--- config.mk ---
export PLATFORM = ihp-sg13g2
export DESIGN_NAME = spu_stall_ctrl
export DESIGN_NICKNAME = d
export VERILOG_FILES = /design/src/rtl/spu_stall_ctrl.sv
export SDC_FILE = /design/constraint.sdc
export NUM_CORES = 1
export LEC_CHECK = 0
export BUFFER_PORTS_ARGS = -buffer_cell sg13g2_buf_1
export CORE_AREA = 25 25 109 112
export DETAILED_ROUTE_END_ITERATION = 12
export DIE_AREA = 0 0 134 137
export SETUP_SLACK_MARGIN = 0.3
export SYNTH_ARGS = -nofsm -noshare
export SYNTH_HDL_FRONTEND = slang
export SYNTH_SLANG_ARGS = --single-unit
--- constraint.sdc ---
create_clock -name clk -period 2.4 [get_ports clk]
set_input_delay 0.24 -clock clk [delete_from_list [all_inputs] [get_ports clk]]
set_output_delay 0.24 -clock clk [all_outputs]
set_load 0.03 [all_outputs]
--- src/rtl/spu_stall_ctrl.sv ---
// Stall/flush controller: combinational prefix stall vector from stage requests and multi-cycle holds; FSM IDLE/HOLD/FLUSH.
// Optional STALL_PERF_CNT_EN adds a 32-bit count of cycles with stall[0] set; otherwise stall_cycles is tied to 0.
module spu_stall_ctrl #(
    parameter int N_STAGES     = 13,
    parameter int CNT_W        = 6,
    parameter int FLUSH_CYCLES = 2
) (
    input  logic                clk,
    input  logic                rst,
    input  logic [0:N_STAGES-1] stall_req,
    input  logic                mc_start,
    input  logic [3:0]          mc_stage,
    input  logic [CNT_W-1:0]    mc_cycles,
    input  logic                flush_req,
    output logic [0:N_STAGES-1] stall,
    output logic                flush,
    output logic                busy,
    output logic [31:0]         stall_cycles
);

    localparam int FCNT_W = $clog2(FLUSH_CYCLES + 1);
    localparam logic [FCNT_W-1:0] F_RELOAD = FCNT_W'(FLUSH_CYCLES - 1);
    localparam logic [3:0] LAST_STAGE = 4'(N_STAGES - 1);

    typedef enum logic [1:0] {IDLE, HOLD, FLUSH} state_t;

    state_t             state, state_n;
    logic [CNT_W-1:0]   hcnt, hcnt_n;
    logic [FCNT_W-1:0]  fcnt, fcnt_n;
    logic [3:0]         hold_stage, hold_stage_n;
    logic [0:N_STAGES-1] src;
    logic               acc;

    always_ff @(posedge clk) begin
        if (rst) begin
            state      <= IDLE;
            hcnt       <= '0;
            fcnt       <= '0;
            hold_stage <= '0;
        end else begin
            state      <= state_n;
            hcnt       <= hcnt_n;
            fcnt       <= fcnt_n;
            hold_stage <= hold_stage_n;
        end
    end

    always_comb begin
        state_n      = state;
        hcnt_n       = hcnt;
        fcnt_n       = fcnt;
        hold_stage_n = hold_stage;
        case (state)
            IDLE: begin
                if (flush_req) begin
                    state_n = FLUSH;
                    fcnt_n  = F_RELOAD;
                end else if (mc_start && mc_cycles != '0) begin
                    state_n      = HOLD;
                    hold_stage_n = (mc_stage > LAST_STAGE) ? LAST_STAGE : mc_stage;
                    hcnt_n       = mc_cycles - CNT_W'(1);
                end
            end
            HOLD: begin
                if (flush_req) begin
                    state_n = FLUSH;
                    fcnt_n  = F_RELOAD;
                    hcnt_n  = '0;
                end else if (hcnt == '0) begin
                    state_n = IDLE;
                end else begin
                    hcnt_n = hcnt - CNT_W'(1);
                end
            end
            FLUSH: begin
                if (flush_req) begin
                    fcnt_n = F_RELOAD;
                end else if (fcnt == '0) begin
                    state_n = IDLE;
                end else begin
                    fcnt_n = fcnt - FCNT_W'(1);
                end
            end
            default: state_n = IDLE;
        endcase
    end

    // Each stage stalls if any source sits at or beyond it, giving the prefix mask.
    always_comb begin
        src   = stall_req;
        stall = '0;
        acc   = 1'b0;
        if (state == HOLD)
            src[hold_stage] = 1'b1;
        for (int i = N_STAGES - 1; i >= 0; i--) begin
            acc      = acc | src[i];
            stall[i] = acc && (state != FLUSH);
        end
    end

    assign flush = (state == FLUSH);
    assign busy  = (state != IDLE);

`ifdef STALL_PERF_CNT_EN
    always_ff @(posedge clk) begin
        if (rst)
            stall_cycles <= '0;
        else if (stall[0])
            stall_cycles <= stall_cycles + 32'd1;
    end
`else
    assign stall_cycles = '0;
`endif

endmodule

==> qor.txt, run 1 <==
RSZ-0062 raised after global routing - no
Postcts setup bufs - 0
Worst path max stage delay - 0.23 ns
First-pass GRT wire length - 8390 um
Root Driver - buf_4
Mapped Cells - 197
Well tap count - 0
Hold_buf cts - 0
CTS clk-pin slew, worst paths - 0.05 ns
Worst Tran Pin Value - 0.279 ns
Final Cell Area - 2750 um2
Final ANT Viol Nets - 0
Area grow syn2layout - 16.8%
Routability congestion estimate - 0.516
Critical path class - flop to primary output
Req. time, crit path - 2.16 ns
Synth Area per Inst - 12.0 um2
Largest family of logic cells by synthesized area - simple AND/OR/NAND/NOR gates
# clock sinks - 14
Pwr/cell area - 210 nW/um2
Final setup viols - 0
Max-fanout violation count - 0
Initial Utilization - 34.0%
Slowest CP cell - dfrbpq_1
ANT cells - 0
Via count - 1275
# DRC - 0
Register area - 686 um2
Clock Path Buffers - 2
Worst VDD drop - 0.00229 V
Slew headroom - 88.9%
Latest clock arrival within the worst-skew pair - 0.18 ns
Synth top area cells - dfrbpq_1 29%, buf_1 11%, a21oi_1 11%
Worst Hold Class - primary input to flop
Critical path peak fanout - 7
Arr. time, crit path - 1.36 ns
Share of the synthesized area in the top cell type - 29.1%
Xor/xnor cell area share of the yosys netlist - 2.46%
DRT Pass-1 Iters - 4
Register bit total from synthesis - 14
H-tree Lvls - 1
Setup Skew - 0.00229 ns
Filler cells - 483
Unique cell type count in the Yosys netlist - 31
Outcome - completed
IO Pins - 74
Critical path launch point type - flop
Mux contribution to synthesized area - 2.31%
F_max - 0.626 GHz
Leak - 263 nW
Area after DPL - 2710 um2
Synth Warn # - 1
Gr usage total - 4.07%
Minimum clock period - 1.60 ns
Final worst path period share - 66.6%
Vias in the first global route - 1261
Max_cap viols - 0
CTS tree - done
Post-layout util - 39.7%
Simple-gate portion of the synthesized area - 30.1%
Largest net degree at the start of global routing - 9
Slew Limit Fails - 0
Share of post-route cells with drive strength above 1 - 3.17%
Remaining global-route overflow - 0
Die area - 18400 um2
Rows - 22
Critical path endpoint category - primary output
Syn Std Cell Area - 2360 um2
Core ar. - 6950 um2
Die X - 134 um
Drt wl/cell - 22.6 um
Vias per cell - 5.06
Sum Neg Setup Slack - 0 ns
CP cell instances - nor2b_2 -> nand4_1 -> and4_1 -> and2_1 -> a21oi_1 -> buf_1
Synth area leader - dfrbpq_1
Final setup margin - 0.802 ns
Main synth FF type - dfrbpq_1
Sequential share of the synthesized area - 29.1%
DRT iter0 DRCs - 105
Fin. Hold Viols - 0
Port bufs - 41
Die Y-Extent - 137 um
Initial antenna violation count - 0
HPWL Detailed - 5000 um
Drt total wl - 5690 um
Pre-CTS setup slack - 0.964 ns
Post-CTS resize count - 0
CTS Buf Count - 3
Nets - 281
Area of the multi-input gates - 1280 um2
Area fraction in compound gates after synthesis - 19.4%
==> cells in the mapped netlist (all sizes together) (2+ instances only) <==
master	number
nor4	4
a22oi	5
mux2	3
nand2	8
inv	9
nand3	5
dfrbpq	14
nor2b	10
buf	42
o21ai	9
nor2	12
or3	2
a221oi	2
nor3	15
or2	4
nand2b	6
a21o	3
xnor2	4
a21oi	28
and2	5
or4	2
==> worst paths after layout <==
check             depth (start not counted)  slack, ns                          to                  start
hold reg to reg                           2       0.30        fcnt[1]$_SDFFE_PP0P_   fcnt[1]$_SDFFE_PP0P_
setup / recovery                          6       0.80                    stall[1]  state[0]$_SDFFE_PP0P_
setup reg to reg                          6       1.19        hcnt[0]$_SDFFE_PP0P_   hcnt[0]$_SDFFE_PP0P_
hold / removal                            3       0.24  hold_stage[1]$_SDFFE_PP0P_            mc_stage[1]
==> sequential cells by signal, indices dropped and copies added (netlist names) <==
| name | flops |
|---|---|
| state | 2 |
| hcnt | 6 |
| hold_stage | 4 |
| fcnt | 2 |
==> stage by stage <==
step           std cells  hold WS [ns]  power [mW]
3_3_place_gp         249         0.286       0.485
4_1_cts              252         0.242       0.580
3_5_place_dp         249         0.282       0.485
5_1_grt              252         0.243       0.607
2_1_floorplan        241         0.263       0.461
6_report             252         0.241       0.579
==> routing by layer <==
metal / track usage [%] / routed length [um]
Metal5: 0 / 0
Metal4: 0 / 68
Metal3: 5.67 / 2160
Metal2: 11.2 / 3460
==> critical path, delay by kind of cell, from the launching register on <==
family | cells | cell delay [ns]
AO/OA/AOI/OAI | 1 | 0.09
AND/OR/NAND/NOR | 4 | 0.69
buffers and inverters | 1 | 0.17
flip-flops | 1 | 0.23
==> report_power, final <==
part	internal, mW	switching [mW]
sequential	0.329	0.00747
combinational	0.0439	0.103
clock	0.0462	0.0490
==> layout make-up <==
class                   instances  share of cell area, %
clock buffers                   3                   1.58
flip-flops and latches         14                   24.9
repair buffers                 50                   13.2
multi-input cells             130                   46.4
inverters                       9                   1.78
tie cells                      46                   12.1
==> cells in the final DEF, fill, tap and decap left out, types with 4 or more instances in the layout <==
master	instances
nor2_1	12
buf_1	50
o21ai_1	9
and2_1	5
tiehi	14
nand3_1	5
tielo	32
inv_1	9
dfrbpq_1	14
xnor2_1	4
nor2b_1	9
nand2_1	8
nor3_1	15
nand2b_1	6
a21oi_1	28
a22oi_1	5
==> cells by family (layout without fill, tap and decap cells) <==
kind of cell / count (synthesis) / count (layout)
and+or+nand+nor: 76 / 76
buffers and inverters: 51 / 62
AOI/OAI and AO/OA: 47 / 47
DFF: 14 / 14
xor gates and xnor gates: 4 / 4
muxes: 3 / 3
other: 2 / 46
Power figures use the tool's default switching activity.
==> run 2: changes to the inputs <==
==> constraint.sdc (replaced) <==
create_clock -name clk -period 1.3 [get_ports clk]
set_input_delay 0.13 -clock clk [delete_from_list [all_inputs] [get_ports clk]]
set_output_delay 0.13 -clock clk [all_outputs]
set_load 0.03 [all_outputs]
==> qor.txt, run 2 (synthesis gave the netlist of run 1 again) <==
Outcome - completed
DRT iter0 DRCs - 72
Well tap count - 0
Port bufs - 41
Slew Limit Fails - 0
Routed wl Metal3 - 2770 um
Worst Tran Pin Value - 0.179 ns
Setup Skew - 0.00138 ns
Gr usage total - 4.42%
Initial Utilization - 34.0%
Critical path endpoint category - primary output
Critical path class - flop to primary output
Routability congestion estimate - 0.545
Fin. Hold Viols - 0
Vias in the first global route - 1478
HPWL Detailed - 5010 um
Rows - 22
Final setup viols - 0
Largest regs - hcnt: 6 flops, hold_stage: 4 flops
H-tree Lvls - 1
Slowest CP cell - dfrbpq_2
Arr. time, crit path - 1.11 ns
Pre-CTS setup slack - 0.0161 ns
Share of post-route cells with drive strength above 1 - 26.2%
Worst VDD drop - 0.00304 V
Critical path peak fanout - 5
Wire length on Metal2 - 3410 um
Latest clock arrival within the worst-skew pair - 0.17 ns
Root Driver - buf_4
Pwr/cell area - 346 nW/um2
Drt total wl - 6210 um
# DRC - 0
Max_cap viols - 0
CTS tree - done
Worst path max stage delay - 0.20 ns
Minimum clock period - 1.24 ns
ANT cells - 0
Clock Path Buffers - 2
Final setup margin - 0.0614 ns
Req. time, crit path - 1.17 ns
Critical path launch point type - flop
First-pass GRT wire length - 9300 um
CTS clk-pin slew, worst paths - 0.05 ns
RSZ-0062 raised after global routing - yes
Worst Hold Class - primary input to flop
Die Y-Extent - 137 um
Leak - 233 nW
Total power - 1.19 mW
DRT Pass-1 Iters - 4
Hold_ws - 0.130 ns
Drt wl/cell - 21.7 um
IO Pins - 74
Max-fanout violation count - 0
CP cell instances - nor2b_2 -> buf_1 -> nand3_1 -> and4_1 -> and2_2 -> a21oi_2 -> buf_8
Vias per cell - 5.01
Area grow syn2layout - 45.2%
Sum Neg Setup Slack - 0 ns
Largest net degree at the start of global routing - 9
Initial antenna violation count - 0
Hold_buf cts - 0
CTS Buf Count - 3
Most common cell after layout, fill and taps aside - buf_1
Die area - 18400 um2
Core ar. - 6950 um2
Most frequent cells in the layout - 53 x buf_1, 32 x tielo, 16 x a21oi_1
Nets - 314
Filler cells - 447
# clock sinks - 14
Largest register by flop count - hcnt
Largest register FFs - 6
Via count - 1432
Final ANT Viol Nets - 0
Final worst path period share - 95.3%
Remaining global-route overflow - 0
Slew headroom - 92.9%
Wire length on Metal4 - 32 um
Die X - 134 um
F_max - 0.807 GHz
## run 2: cell types whose count changed in the layout (fill, tap and decap cells not counted), moves of 4 or more
| cell | change |
|---|---|
| buf_2 | +15 |
| buf_8 | +14 |
| a21oi_1 | -12 |
| a21oi_2 | +12 |
| dfrbpq_1 | -10 |
| dfrbpq_2 | +10 |
| nor2_1 | -4 |
| nor2_2 | +4 |
## run 2: area by class of cell
class | instances | area [um2] | area share (%)
inverter | 9 | 49.0 | 1.43
tie | 46 | 334 | 9.75
timing repair buffer | 83 | 873 | 25.5
clock buffer | 4 | 50.8 | 1.48
sequential | 14 | 704 | 20.6
multi-input combinational | 130 | 1410 | 41.3
## run 2: path summary, 6_finish.rpt
check / cells past startpoint / slack [ns] / end / startpoint
max: 7 / 0.06 / stall[3] / state[0]$_SDFFE_PP0P_
min: 3 / 0.13 / hold_stage[1]$_SDFFE_PP0P_ / mc_stage[1]
max reg2reg: 8 / 0.10 / hcnt[2]$_SDFFE_PP0P_ / state[1]$_SDFFE_PP0P_
min reg2reg: 2 / 0.30 / fcnt[1]$_SDFFE_PP0P_ / fcnt[1]$_SDFFE_PP0P_
## run 2: timing repair
item | in CTS | in global routing
pin swaps | 20 | 10
setup endpoints to repair | 24 | 26
setup buffers | 20 | 4
resized for setup | 67 | 17
## run 2: metal layers
layer	track usage [%]	vias up	part of all wire, %
Metal5	0	-	0
Metal4	0	0	0.52
Metal3	7.40	12	45
Metal2	10.6	636	55
Metal1	-	784	-
## run 2: power by group
group          internal [mW]  switching [mW]
Sequential             0.612          0.0126
Combinational          0.160           0.219
Clock                 0.0938          0.0880
Total                  0.866           0.320
## run 2: through the flow
stage	instance area [um2]	utilization [%]	cells
final	3420	49.3	286
after global routing	3420	49.3	286
after CTS	3290	47.4	282
after detailed placement	2820	40.6	258
after global placement	2820	40.6	258
after floorplan	2740	-	241
## run 2: worst max-delay path: cells and delay by family, from the launching register on
family / cells / cell delay [ns]
AOI/OAI and AO/OA: 1 / 0.09
buffers and inverters: 2 / 0.19
DFF: 1 / 0.20
and+or+nand+nor: 4 / 0.45
